**config.mk**
```make
export PLATFORM = ihp-sg13g2
export DESIGN_NAME = vga_pixel_out
export DESIGN_NICKNAME = d
export VERILOG_FILES = /design/src/rtl/vga_pixel_out.sv
export SDC_FILE = /design/constraint.sdc
export NUM_CORES = 1
export LEC_CHECK = 0
export BUFFER_PORTS_ARGS = -buffer_cell sg13g2_buf_2
export CORE_UTILIZATION = 60
export CTS_BUF_LIST = sg13g2_buf_4
export CTS_CLUSTER_SIZE = 4
export DETAILED_ROUTE_END_ITERATION = 12
export PLACE_DENSITY = 0.88
export SLEW_MARGIN = 15
export SYNTH_ARGS = -nofsm -noshare
export SYNTH_HDL_FRONTEND = slang
export SYNTH_SLANG_ARGS = --single-unit
```
**constraint.sdc**
```tcl
create_clock -name iCLOCK -period 3.3 [get_ports iCLOCK]
set_clock_uncertainty 0.2 [all_clocks]
set_input_delay 0.33 -clock iCLOCK [delete_from_list [all_inputs] [get_ports iCLOCK]]
set_output_delay 0.33 -clock iCLOCK [all_outputs]
set_load 0.01 [all_outputs]
```
**src/rtl/vga_pixel_out.sv**
```systemverilog
`default_nettype none
// ============================================================================
// Module   : vga_pixel_out
// Purpose  : VGA timing generator that streams RGB565 pixels from a show-ahead
//            FIFO. Outputs are registered and a FIFO underflow shows as black.
// Revision : 1.0 - initial release
// ============================================================================
module vga_pixel_out #(
  parameter int H_ACTIVE = 640,
  parameter int H_FP     = 16,
  parameter int H_SYNC   = 96,
  parameter int H_BP     = 48,
  parameter int V_ACTIVE = 480,
  parameter int V_FP     = 10,
  parameter int V_SYNC   = 2,
  parameter int V_BP     = 33
) (
  input  logic        iCLOCK,
  input  logic        inRESET,
  input  logic        iRESET_SYNC,
  input  logic        iENABLE,
  input  logic [15:0] iFIFO_DATA,
  input  logic        iFIFO_EMPTY,
  output logic        oFIFO_RD_EN,
  output logic        oVGA_HSYNC,
  output logic        oVGA_VSYNC,
  output logic [4:0]  oVGA_R,
  output logic [5:0]  oVGA_G,
  output logic [4:0]  oVGA_B,
  output logic        oVGA_BLANK_N,
  output logic        oFRAME_START,
  output logic        oUNDERFLOW,
  output logic [7:0]  oUNDERFLOW_COUNT
);

  localparam int c_H_TOTAL = H_ACTIVE + H_FP + H_SYNC + H_BP;
  localparam int c_V_TOTAL = V_ACTIVE + V_FP + V_SYNC + V_BP;
  // One spare count of headroom so the sync-end bound never truncates.
  localparam int c_HW = $clog2(c_H_TOTAL + 1);
  localparam int c_VW = $clog2(c_V_TOTAL + 1);

  localparam logic [c_HW-1:0] c_H_LAST   = c_HW'(c_H_TOTAL - 1);
  localparam logic [c_HW-1:0] c_H_ACT    = c_HW'(H_ACTIVE);
  localparam logic [c_HW-1:0] c_HS_START = c_HW'(H_ACTIVE + H_FP);
  localparam logic [c_HW-1:0] c_HS_END   = c_HW'(H_ACTIVE + H_FP + H_SYNC);
  localparam logic [c_VW-1:0] c_V_LAST   = c_VW'(c_V_TOTAL - 1);
  localparam logic [c_VW-1:0] c_V_ACT    = c_VW'(V_ACTIVE);
  localparam logic [c_VW-1:0] c_VS_START = c_VW'(V_ACTIVE + V_FP);
  localparam logic [c_VW-1:0] c_VS_END   = c_VW'(V_ACTIVE + V_FP + V_SYNC);

  typedef enum logic [1:0] {
    S_IDLE = 2'd0,
    S_RUN  = 2'd1,
    S_STOP = 2'd2
  } state_t;

  state_t            r_state;
  state_t            w_state_nxt;
  logic [c_HW-1:0]   r_h;
  logic [c_VW-1:0]   r_v;
  logic [c_HW-1:0]   w_h_nxt;
  logic [c_VW-1:0]   w_v_nxt;

  logic              r_hsync;
  logic              r_vsync;
  logic [4:0]        r_red;
  logic [5:0]        r_green;
  logic [4:0]        r_blue;
  logic              r_blank_n;
  logic              r_frame_start;
  logic              r_underflow;
  logic [7:0]        r_uf_count;

  logic w_scan;
  logic w_h_last;
  logic w_v_last;
  logic w_active;
  logic w_pix_ok;
  logic w_underrun;
  logic w_hsync_n;
  logic w_vsync_n;

  assign w_scan     = (r_state != S_IDLE);
  assign w_h_last   = (r_h == c_H_LAST);
  assign w_v_last   = (r_v == c_V_LAST);
  assign w_active   = w_scan && (r_h < c_H_ACT) && (r_v < c_V_ACT);
  assign w_pix_ok   = w_active && !iFIFO_EMPTY;
  assign w_underrun = w_active && iFIFO_EMPTY;
  assign w_hsync_n  = !(w_scan && (r_h >= c_HS_START) && (r_h < c_HS_END));
  assign w_vsync_n  = !(w_scan && (r_v >= c_VS_START) && (r_v < c_VS_END));

  assign oFIFO_RD_EN = w_pix_ok;

  always_comb begin
    w_state_nxt = r_state;
    w_h_nxt     = '0;
    w_v_nxt     = '0;
    case (r_state)
      S_IDLE: if (iENABLE) w_state_nxt = S_RUN;
      S_RUN:  if (!iENABLE) w_state_nxt = S_STOP;
      S_STOP: begin
        if (iENABLE)                   w_state_nxt = S_RUN;
        else if (w_h_last && w_v_last) w_state_nxt = S_IDLE;
      end
      default: w_state_nxt = S_IDLE;
    endcase
    // Counters stay parked at the origin while idle; otherwise raster scan.
    if (w_scan) begin
      w_h_nxt = w_h_last ? '0 : r_h + 1'b1;
      if (w_h_last) w_v_nxt = w_v_last ? '0 : r_v + 1'b1;
      else          w_v_nxt = r_v;
    end
  end

  always_ff @(posedge iCLOCK or negedge inRESET) begin
    if (!inRESET) begin
      r_state <= S_IDLE;
      r_h     <= '0;
      r_v     <= '0;
    end else if (iRESET_SYNC) begin
      r_state <= S_IDLE;
      r_h     <= '0;
      r_v     <= '0;
    end else begin
      r_state <= w_state_nxt;
      r_h     <= w_h_nxt;
      r_v     <= w_v_nxt;
    end
  end

  always_ff @(posedge iCLOCK or negedge inRESET) begin
    if (!inRESET) begin
      r_hsync       <= 1'b1;
      r_vsync       <= 1'b1;
      r_red         <= '0;
      r_green       <= '0;
      r_blue        <= '0;
      r_blank_n     <= 1'b0;
      r_frame_start <= 1'b0;
      r_underflow   <= 1'b0;
      r_uf_count    <= '0;
    end else if (iRESET_SYNC) begin
      r_hsync       <= 1'b1;
      r_vsync       <= 1'b1;
      r_red         <= '0;
      r_green       <= '0;
      r_blue        <= '0;
      r_blank_n     <= 1'b0;
      r_frame_start <= 1'b0;
      r_underflow   <= 1'b0;
      r_uf_count    <= '0;
    end else begin
      r_hsync       <= w_hsync_n;
      r_vsync       <= w_vsync_n;
      r_red         <= w_pix_ok ? iFIFO_DATA[15:11] : 5'd0;
      r_green       <= w_pix_ok ? iFIFO_DATA[10:5]  : 6'd0;
      r_blue        <= w_pix_ok ? iFIFO_DATA[4:0]   : 5'd0;
      r_blank_n     <= w_active;
      r_frame_start <= (r_state == S_RUN) && (r_h == '0) && (r_v == '0);
      if (w_underrun) begin
        r_underflow <= 1'b1;
        if (r_uf_count != 8'hFF) r_uf_count <= r_uf_count + 8'd1;
      end
    end
  end

  assign oVGA_HSYNC       = r_hsync;
  assign oVGA_VSYNC       = r_vsync;
  assign oVGA_R           = r_red;
  assign oVGA_G           = r_green;
  assign oVGA_B           = r_blue;
  assign oVGA_BLANK_N     = r_blank_n;
  assign oFRAME_START     = r_frame_start;
  assign oUNDERFLOW       = r_underflow;
  assign oUNDERFLOW_COUNT = r_uf_count;

endmodule
`default_nettype wire
```
[After elaboration in Yosys (flattened, before gate mapping)]
Index checks and enable logic that the tools add are counted.
Word-level totals
  register bits after elaboration: 51
  input bits: 21
  output and inout port bits: 30
Cells by class
  add/subtract/negate cells: 3
  $lt $le $gt $ge: 6
  equal/unequal tests: 9
  multiplexer cells: 28
  reduce and logical (&&, ||, !) cells: 22
Operators with widths (number)
  10-bit 2-to-1 mux: 7
  8-bit 2-to-1 mux: 3
  10-bit by 1-bit adder with 10-bit output (second input constant): 2
  10-bit == test (second input constant): 2
  10-bit logical NOT: 2
  10-bit less-than comparator (second input constant): 2
  10-bit by 9-bit less-than comparator with 1-bit output (second input constant): 2
  5-bit 2-to-1 mux: 4
  6-bit 2-to-1 mux: 2
  1-bit logical AND: 11
  10-bit greater-or-equal comparator (second input constant): 1
  10-bit by 9-bit greater-or-equal comparator with 1-bit output (second input constant): 1
  2-bit 2-to-1 mux: 5
  8-bit by 1-bit adder with 8-bit output (second input constant): 1
  8-bit != test (second input constant): 1
  1-bit 2-to-1 mux: 6
  3-bit != test (second input constant): 2
  2-bit one-hot mux with 3 select lines: 1
  2-bit nonzero test: 3
  4-bit != test (second input constant): 1
  1-bit logical NOT: 3
  3-bit by 2-bit != test with 1-bit output (second input constant): 1
  3-bit AND reduction: 1
  2-bit by 1-bit == test with 1-bit output (second input constant): 1
  other kinds (3): 3

[Logic depth before layout (Yosys ltp)]
Gate-level depths: netlist of the first run.
  depth after elaboration: 6
  gate-level depth with buffers: 8
  mapped depth without buffers: 5

[Worst setup path after synthesis of the first run]
Ideal clock, no wire load.
  kind: reg-to-reg
  start: register r_h[7]
  end: register r_blue[3] (netlist: oVGA_B[3])
  arrival time: 1068 ps
  path slack: 1916 ps
  stages on the path, launching flop included: 9
  path buffers: 3
  path through: dfrbpq_1 -> buf_8 -> o21ai_1 -> and4_1 -> buf_8 -> nor2b_2 -> nor2b_2 -> buf_8 -> and2_1
Between the ends
  cells in the longest elaborated chain, start to end: 6
RTL lines
  from (decl): line 59  | logic [c_HW-1:0] r_h;
  from (signal assigned): line 126  | r_h <= w_h_nxt;
  10-bit less-than comparator: line 86  | assign w_active = w_scan && (r_h < c_H_ACT) && (r_v < c_V_ACT);
  1-bit logical AND (2 in series): line 86
  1-bit logical AND: line 87  | assign w_pix_ok = w_active && !iFIFO_EMPTY;
  net oFIFO_RD_EN: line 24  | output logic oFIFO_RD_EN,
  5-bit 2-to-1 mux: line 157  | r_blue <= w_pix_ok ? iFIFO_DATA[4:0] : 5'd0;
  5-bit 2-to-1 mux: line 142  | end else if (iRESET_SYNC) begin
  to (signal assigned): line 157
  to (decl): line 68  | logic [4:0] r_blue;
The timed path passes the listed nets, and every way through them passes these cells.
A chain may end at the register's enable or synchronous reset.

[Worst setup path after layout of the first run]
  start: register r_v[7]
  end: output oFIFO_RD_EN
Between the ends
  cells in the longest elaborated chain, start to end: 3
RTL lines
  from (decl): line 60  | logic [c_VW-1:0] r_v;
  from (signal assigned): line 127  | r_v <= w_v_nxt;
  10-bit by 9-bit less-than comparator with 1-bit output: line 86
  1-bit logical AND: line 86
  1-bit logical AND: line 87
  to (decl): line 24
No other way between the ends.

==> reports/qor.yml, run 1 <==
cts:
  tritoncts: "done"
  hold_buffers: 0
  clk_pin_slew_worst_paths_ps: 50
  numCtsBuffers: 9
  htree_num_levels: 3
  cts_buffer_depth: 2
  cts.sinks: 51
  cts_resized: 0
  worstSkewPairLatency_ps: 230
  cts-root-buf: "buf_4"
  post-cts-setup-buffers: 0
logic_synthesis:
  netlist.area_leader.share: 0.583
  ys_seq_area_frac: 0.583
  syn-num-nets: 250
  synth_cell_types: 29
  synth_cells: 229
  synth.avg_cell_area_um2: 18.7
  synth_ff_type: "dfrbpq_1"
  synthTopCellsByCount: "51 x dfrbpq_1, 27 x and2_1, 27 x nor2_1, 14 x nand4_1, 12 x nand2_1"
  synth_seq_cells: 51
  yosys_warnings: 1
  synth_most_common_cell: "dfrbpq_1"
  yosysTopAreaCell: "dfrbpq_1"
  synthTopCellsByArea: "dfrbpq_1 58%, and2_1 5.7%, nor2_1 4.6%"
  syn_area_um2: 4280
setup_path:
  crit_type: "reg2out"
  cp_max_fo: 4
  cp_slowest_cell: "nand4_1"
  cp_data_required_time_ps: 2770
  max_stage_delay_ps: 260
  cp_top_family: "simple AND/OR/NAND/NOR gates"
  end_kind: "output pin"
  reg2regPathDepth: 6
  worst-path-stages: 4
  path_buf_inv: 1
  arrival_ps: 1080
  critPathLaunchType: "register"
  worstPathCellList: "nand4_1, and4_1, nor2b_2, buf_2"
sta:
  drv_slew: 0
  final-setup-viol-count: 0
  setup-tns-final_ps: 0
  fin_crit_sh: 0.489
  drv_fanout: 0
  worst_slack_ps: 1690
  fmax_ghz: 0.619
  relSlewSlack: 0.889
  report.final.hold_viol_count: 0
  max_slew.worst_pin.slew_ps: 279
  grt_setup_unrepaired: "no"
  min_period_ps: 1610
route:
  viasPerCell: 5.86
  metal4_wirelength_um: 99
  drt-metal2-wl_um: 3870
  drt_pass1_iterations: 4
  dr.first_iter.drc_count: 107
  wl_per_cell_um: 22.8
  routed_wl_um: 6930
  remaining_drc_errors: 0
  routed-wl-metal3_um: 2930
  vias: 1780
  ant_nets: 0
floorplan:
  rows: 21
  core_um2: 6670
  die_x_um: 119
  io_pins: 51
  start_util: 0.642
  die_h_um: 119
  die_area_um2: 14300
  tapCellCount: 0
layout:
  areaGrowthSynthToFinish_pct: 14.4
  antenna_cells: 0
  num-nets-final: 322
  drive_gt1_frac: 0.204
  fin_util: 0.735
pwr:
  switching_share: 0.136
  switching_power_mw: 0.152
  pwr-share-clk: 0.206
  p_int_mw: 0.967
  pwr-share-seq: 0.756
  p_leak_nw: 137
  pwr-share-comb: 0.038
  power_mw: 1.12
  vdd_drop_max_v: 0.00118
  power-per-cell-area_nw_per_um2: 228
run:
  maxCapViolations: 0
placement:
  pre_cts_ws_ps: 1750
  io_buffers: 50
  hpwl_um: 5570
  gp_congestion: 0.453
global_route:
  grt_pass1_vias: 1793
  grt_max_degree: 9
  grt_pass1_wl_um: 11200
  gr-usage-all-layers: 0.0707
  antenna_found_initial: 0
  grt_overflow_total: 0
min_path:
  whs_path_depth: 2
  holdCritPathClass: "in2reg"
status:
  outcome: "completed"
## registers in the layout, indices dropped and copies added, names as in the netlist
| signal | cells |
|---|---|
| r_h | 10 |
| r_v | 10 |
| oUNDERFLOW_COUNT | 8 |
| oVGA_G | 6 |
| oVGA_B | 5 |
| oVGA_R | 5 |
| r_state | 2 |
| oFRAME_START | 1 |
| oUNDERFLOW | 1 |
| oVGA_BLANK_N | 1 |
| oVGA_HSYNC | 1 |
| oVGA_VSYNC | 1 |
## placed cells by master, fill, tap and decap left out, types with 6 or more instances in the layout
cell type / count
xor2_1: 10
nand3_1: 8
dfrbpq_1: 51
a21oi_1: 11
nor4_1: 8
buf_4: 9
nor2_1: 27
buf_2: 50
and2_1: 27
nand2_1: 12
nand4_1: 14
buf_1: 20
xnor2_1: 6
inv_1: 14
## path summary, 6_finish.rpt
path / startpoint / endpoint / slack, ps
hold / removal: iFIFO_DATA[11] / oVGA_R[0] / 50
setup reg to reg: r_h[2] / r_v[8] / 1730
setup / recovery: r_v[7] / oFIFO_RD_EN / 1690
hold reg to reg: r_state[1] / r_state[0] / 90
min in group asynchronous: inRESET / r_h[3] / 120
max in group asynchronous: inRESET / oUNDERFLOW_COUNT[2] / 2090
## logic make-up (layout without fill, tap and decap cells)
group | after synthesis | count (layout) | share of synthesized area
AOI/OAI and AO/OA | 18 | 18 | 0.0402
xor gates and xnor gates | 16 | 16 | 0.0542
buffers and inverters | 18 | 93 | 0.0440
DFF | 51 | 51 | 0.583
muxes | 2 | 2 | 0.00847
and+or+nand+nor | 124 | 124 | 0.270
## layer usage
layer   track usage  part of all wire  up-vias
Metal5            0            0.0046        -
Metal3        0.112              0.42       27
Metal1            -                 -      963
Metal2        0.179              0.56      788
Metal4            0             0.014        2
## cell type report
type	instances	area (um^2)
Clock inverter	5	27.2
Clock buffer	9	131
Fill cell	287	1770
Sequential cell	51	2500
Multi-Input combinational cell	160	1600
Timing Repair Buffer	70	599
Inverter	9	49.0
## power groups by stage
| stage | logic, mW | registers [mW] | clock network (mW) |
|---|---|---|---|
| 2_1_floorplan | 0.0160 | 0.859 | 0 |
| 3_3_place_gp | 0.0427 | 0.857 | 0 |
| 3_5_place_dp | 0.0437 | 0.857 | 0 |
| 4_1_cts | 0.0438 | 0.846 | 0.239 |
| 5_1_grt | 0.0478 | 0.845 | 0.264 |
| 6_report | 0.0430 | 0.846 | 0.230 |
## through the flow
step | std cells | area (um^2) | hold slack (ps)
2_1_floorplan | 229 | 4280 | 60.8
3_3_place_gp | 290 | 4740 | 72.8
3_5_place_dp | 290 | 4740 | 79.3
4_1_cts | 304 | 4900 | 29.3
5_1_grt | 304 | 4900 | 16.0
6_report | 304 | 4900 | 46.0
No activity file was read; power rests on OpenSTA's default activity.
==> run 2, diff against run 1 <==
--- a/config.mk
+++ b/config.mk
@@ -6,11 +6,11 @@
 export NUM_CORES = 1
 export LEC_CHECK = 0
 export BUFFER_PORTS_ARGS = -buffer_cell sg13g2_buf_2
-export CORE_UTILIZATION = 60
+export CORE_UTILIZATION = 56
 export CTS_BUF_LIST = sg13g2_buf_4
 export CTS_CLUSTER_SIZE = 4
 export DETAILED_ROUTE_END_ITERATION = 12
-export PLACE_DENSITY = 0.88
+export PLACE_DENSITY = 0.83
 export SLEW_MARGIN = 15
 export SYNTH_ARGS = -nofsm -noshare
 export SYNTH_HDL_FRONTEND = slang
==> constraint.sdc (replaced) <==
create_clock -name iCLOCK -period 1.5 [get_ports iCLOCK]
set_clock_uncertainty 0.2 [all_clocks]
set_input_delay 0.15 -clock iCLOCK [delete_from_list [all_inputs] [get_ports iCLOCK]]
set_output_delay 0.15 -clock iCLOCK [all_outputs]
set_load 0.01 [all_outputs]
==> reports/qor.yml, run 2 (synthesized netlist as in run 1, its figures left out) <==
route:
  viasPerCell: 6.34
  routed_wl_um: 9600
  ant_nets: 0
  routed-wl-metal3_um: 3830
  drt-metal2-wl_um: 5140
  vias: 2129
  dr.first_iter.drc_count: 168
  metal4_wirelength_um: 630
  remaining_drc_errors: 0
  wl_per_cell_um: 28.6
  drt_pass1_iterations: 4
sta:
  relSlewSlack: 0.890
  min_period_ps: 1500
  fin_crit_sh: 0.997
  fmax_ghz: 0.669
  drv_slew: 0
  final-setup-viol-count: 0
  worst_slack_ps: 4.55
  report.final.hold_viol_count: 0
  setup-tns-final_ps: 0
  drv_fanout: 0
  max_slew.worst_pin.slew_ps: 275
floorplan:
  rows: 22
  start_util: 0.593
  die_area_um2: 15000
  die_h_um: 122
  die_x_um: 122
  core_um2: 7220
  io_pins: 51
  tapCellCount: 0
setup_path:
  max_stage_delay_ps: 220
  path_buf_inv: 2
  cp_slowest_cell: "dfrbpq_1"
  crit_type: "reg2reg"
  cp_top_family: "simple AND/OR/NAND/NOR gates"
  r2r_slack_ps: 5
  worstPathCellList: "o21ai_1, and4_2, buf_2, buf_1, nand4_1, xor2_1, nor2_1"
  cp_max_fo: 6
  critPathLaunchType: "register"
  arrival_ps: 1400
  reg2regPathDepth: 7
  cp_data_required_time_ps: 1400
  rr_endpoint: "oUNDERFLOW_COUNT[5]"
  end_kind: "register"
  worstReg2RegStart: "r_h[8]"
pwr:
  power-per-cell-area_nw_per_um2: 478
  p_leak_nw: 158
  vdd_drop_max_v: 0.00347
layout:
  drive_gt1_frac: 0.211
  final_cell_mix: "58 x buf_2, 51 x dfrbpq_1, 27 x nor2_1, 27 x and2_1, 24 x buf_1"
  final_common_cell: "buf_2"
  areaGrowthSynthToFinish_pct: 24.4
  seqCellArea_um2: 2500
  num-nets-final: 354
  fin_util: 0.738
  multi_input_area_um2: 1600
  n_fill_cell: 285
  antenna_cells: 0
placement:
  io_buffers: 50
  pre_cts_ws_ps: 54.4
  gp_congestion: 0.538
  hpwl_um: 5610
cts:
  htree_num_levels: 3
  worstSkewPairLatency_ps: 240
  clk_pin_slew_worst_paths_ps: 50
  cts-root-buf: "buf_4"
  numCtsBuffers: 9
  tritoncts: "done"
  cts.sinks: 51
  cts_buffer_depth: 2
min_path:
  min_from: "r_state[1]"
  whs_endpoint: "r_state[0]"
  whs_path_depth: 1
  holdCritPathClass: "reg2reg"
run:
  maxCapViolations: 0
global_route:
  gr-usage-all-layers: 0.0849
  grt_pass1_vias: 2022
  grt_max_degree: 9
  grt_overflow_total: 0
  antenna_found_initial: 0
  grt_pass1_wl_um: 14100
status:
  outcome: "completed"
[run 2: cell types whose count changed in the layout (fill, tap and decap cells not counted)]
| cell | change |
|---|---|
| and4_1 | -1 |
| and4_2 | +1 |
| buf_1 | +4 |
| buf_2 | +8 |
| dlygate4sd3_1 | +20 |
[run 2: layout make-up]
class / instances / share of cell area
clock buffer: 9 / 0.0245
sequential: 51 / 0.469
inverter: 9 / 0.00919
multi-input combinational: 160 / 0.300
clock inverter: 5 / 0.00511
timing repair buffer: 102 / 0.193
[run 2: per-stage QoR]
stage / power, mW / hold slack [ps] / std cells / instance area, um^2
4_1_cts: 2.52 / 98.3 / 331 / 5290
3_3_place_gp: 1.98 / 72.1 / 297 / 4800
6_report: 2.55 / 93.8 / 336 / 5330
2_1_floorplan: 1.93 / 35.5 / 229 / 4280
5_1_grt: 2.62 / 124 / 336 / 5330
3_5_place_dp: 1.98 / 84.0 / 297 / 4800
[run 2: repair_timing]
action / CTS / global route
hold buffers: 20 / 0
resized for setup: 0 / 4
endpoints found under the setup margin: 0 / 21
setup buffers: 0 / 5
hold endpoints to repair: 23 / 0
[run 2: where the power goes]
group          switching, mW  internal [mW]
registers            0.00776           1.85
logic                 0.0677         0.0743
clock network          0.313          0.232
[run 2: worst max-delay path by stage]
stage | startpoint | endpoint | slack (ps) | cells past startpoint
floorplan | r_h[7] | oVGA_B[3] | 120 | 8
global placement | r_h[8] | oVGA_B[2] | 120 | 6
detailed placement | r_h[8] | oVGA_B[0] | 50 | 6
CTS | r_h[8] | oVGA_B[0] | 10 | 6
global route | r_h[8] | oUNDERFLOW_COUNT[5] | -70 | 7
finish | r_h[8] | oUNDERFLOW_COUNT[5] | 5 | 7
[run 2: metal layers]
layer	vias up	track usage	share of wire
Metal4	0	0.00895	0.066
Metal3	77	0.116	0.40
Metal1	1031	-	-
Metal5	-	0	0
Metal2	1021	0.231	0.54
==> run 3, diff against run 2 <==
--- a/config.mk
+++ b/config.mk
@@ -10,7 +10,8 @@
 export CTS_BUF_LIST = sg13g2_buf_4
 export CTS_CLUSTER_SIZE = 4
 export DETAILED_ROUTE_END_ITERATION = 12
-export PLACE_DENSITY = 0.83
+export PLACE_DENSITY = 0.88
+export SETUP_SLACK_MARGIN = 0.3
 export SLEW_MARGIN = 15
 export SYNTH_ARGS = -nofsm -noshare
 export SYNTH_HDL_FRONTEND = slang
==> reports/qor.yml, run 3 (synthesized netlist as in run 1, its figures left out) <==
setup_path:
  max_stage_delay_ps: 230
  worstReg2RegStart: "r_v[9]"
  cp_slowest_cell: "dfrbpq_1"
  cp_top_family: "simple AND/OR/NAND/NOR gates"
  worst-path-stages: 7
  rr_endpoint: "oUNDERFLOW_COUNT[7]"
  end_kind: "register"
  critPathLaunchType: "register"
  cp_data_required_time_ps: 1400
  reg2regPathDepth: 7
  worstPathCellList: "inv_1, and4_2, buf_8, buf_8, and2_1, nand4_1, a21oi_1"
  crit_type: "reg2reg"
  r2r_slack_ps: 70
  path_buf_inv: 3
  cp_max_fo: 4
  worst_path_most_repeated_cell: "buf_8"
  arrival_ps: 1320
floorplan:
  die_area_um2: 15000
  tapCellCount: 0
  die_x_um: 122
  rows: 22
  start_util: 0.593
  core_um2: 7220
  die_h_um: 122
  io_pins: 51
global_route:
  grt_pass1_vias: 2317
  antenna_found_initial: 0
  grt_overflow_total: 0
  grt_pass1_wl_um: 16800
  gr-usage-all-layers: 0.100
  grt_max_degree: 9
layout:
  num-nets-final: 395
  drive_gt1_frac: 0.335
  seqCellArea_um2: 2530
  fin_area_um2: 5910
  areaGrowthSynthToFinish_pct: 37.9
  fin_cells: 379
  antenna_cells: 0
  n_fill_cell: 227
  multi_input_area_um2: 1730
  final_cell_mix: "69 x buf_2, 49 x buf_1, 34 x dfrbpq_1, 25 x and2_1, 23 x nor2_1"
  final_common_cell: "buf_2"
cts:
  cts-root-buf: "buf_4"
  worstSkewPairLatency_ps: 240
  tritoncts: "done"
  htree_num_levels: 3
  clk_pin_slew_worst_paths_ps: 60
  cts.sinks: 51
  numCtsBuffers: 9
  cts_buffer_depth: 2
  hold_buffers: 19
sta:
  final-setup-viol-count: 0
  report.final.hold_viol_count: 1
  min_period_ps: 1430
  relSlewSlack: 0.909
  drv_fanout: 0
  whs_ps: -15.5
  max_slew.worst_pin.slew_ps: 228
  fin_crit_sh: 0.952
  grt_setup_unrepaired: "yes"
  fmax_ghz: 0.700
  drv_slew: 0
status:
  outcome: "complete, but fails checks"
  violations: "hold timing"
route:
  remaining_drc_errors: 0
  vias: 2573
  routed_wl_um: 12700
  ant_nets: 0
  wl_per_cell_um: 33.5
  metal4_wirelength_um: 1600
  drt_pass1_iterations: 5
  dr.first_iter.drc_count: 282
  routed-wl-metal3_um: 4750
  drt-metal2-wl_um: 6310
  viasPerCell: 6.79
  maxUsedRoutingLayer: "Metal5"
pwr:
  pwr-share-comb: 0.065
  vdd_drop_max_v: 0.00263
  pwr-share-clk: 0.219
  switching_power_mw: 0.425
  p_int_mw: 2.18
  switching_share: 0.163
  power-per-cell-area_nw_per_um2: 441
  pwr-share-seq: 0.716
  p_leak_nw: 137
placement:
  io_buffers: 50
  hpwl_um: 5570
  dpl.cell_count: 298
  gp_congestion: 0.549
  placed_cell_area_um2: 4830
min_path:
  min_from: "iRESET_SYNC"
  whs_path_depth: 4
  whs_endpoint: "oFRAME_START"
  holdCritPathClass: "in2reg"
run:
  maxCapViolations: 0
-- run 3: cell count changes in the layout (fill, tap and decap cells not counted), sizes merged --
cell and change:
inv +2, dlygate4sd3 -1, buf +42
-- run 3: cell type report --
class / count / area share
sequential: 51 / 0.428
multi-input combinational: 160 / 0.292
inverter: 9 / 0.00829
timing repair buffer: 143 / 0.243
clock buffer: 9 / 0.0221
clock inverter: 7 / 0.00645
-- run 3: timing repair --
action | 4_1_cts | 5_1_grt
cloned | 0 | 0
resized for setup | 30 | 27
setup buffers | 25 | 21
endpoints found under the setup margin | 37 | 49
endpoints found under the hold margin | 24 | 1
pin swaps | 23 | 21
-- run 3: layer usage --
metal | vias up | global-route usage
Metal1 | 1124 | -
Metal2 | 1236 | 0.265
Metal3 | 206 | 0.139
Metal4 | 7 | 0.0136
Metal5 | - | 0
-- run 3: how the worst max path moves through the flow --
stage                           to  slack (ps)       start
3_5_place_dp   oUNDERFLOW_COUNT[5]         110  r_state[0]
3_3_place_gp   oUNDERFLOW_COUNT[7]         150      r_h[8]
5_1_grt        oUNDERFLOW_COUNT[7]          -5      r_h[7]
6_report       oUNDERFLOW_COUNT[7]          70      r_v[9]
2_1_floorplan            oVGA_B[3]         150      r_h[7]
4_1_cts        oUNDERFLOW_COUNT[5]         170      r_h[7]
-- run 3: worst reg2reg max path: stages, from the launching register on --
cell and delay [ps]:
dfrbpq_1 230, inv_1 90, and4_2 230, buf_8 90, buf_8 70, and2_1 110
nand4_1 120, a21oi_1 150
-- run 3: power by group through the flow --
stage	combinational (mW)	sequential [mW]	clock, mW
detailed placement	0.0992	1.89	0
global route	0.179	1.86	0.620
CTS	0.145	1.86	0.535
global placement	0.0963	1.89	0
floorplan	0.0349	1.89	0
finish	0.169	1.86	0.571
-- run 3: per-stage QoR --
step / power (mW) / setup TNS [ps] / hold WS (ps) / util / setup WS [ps]
floorplan: 1.93 / 0 / 35.5 / - / 150
global placement: 1.98 / 0 / 69.6 / 0.668 / 152
detailed placement: 1.99 / 0 / 75.4 / 0.668 / 113
CTS: 2.54 / 0 / -25.2 / 0.779 / 170
global route: 2.66 / -4.83 / -6.13 / 0.817 / -4.83
finish: 2.60 / 0 / -15.5 / 0.817 / 72.1
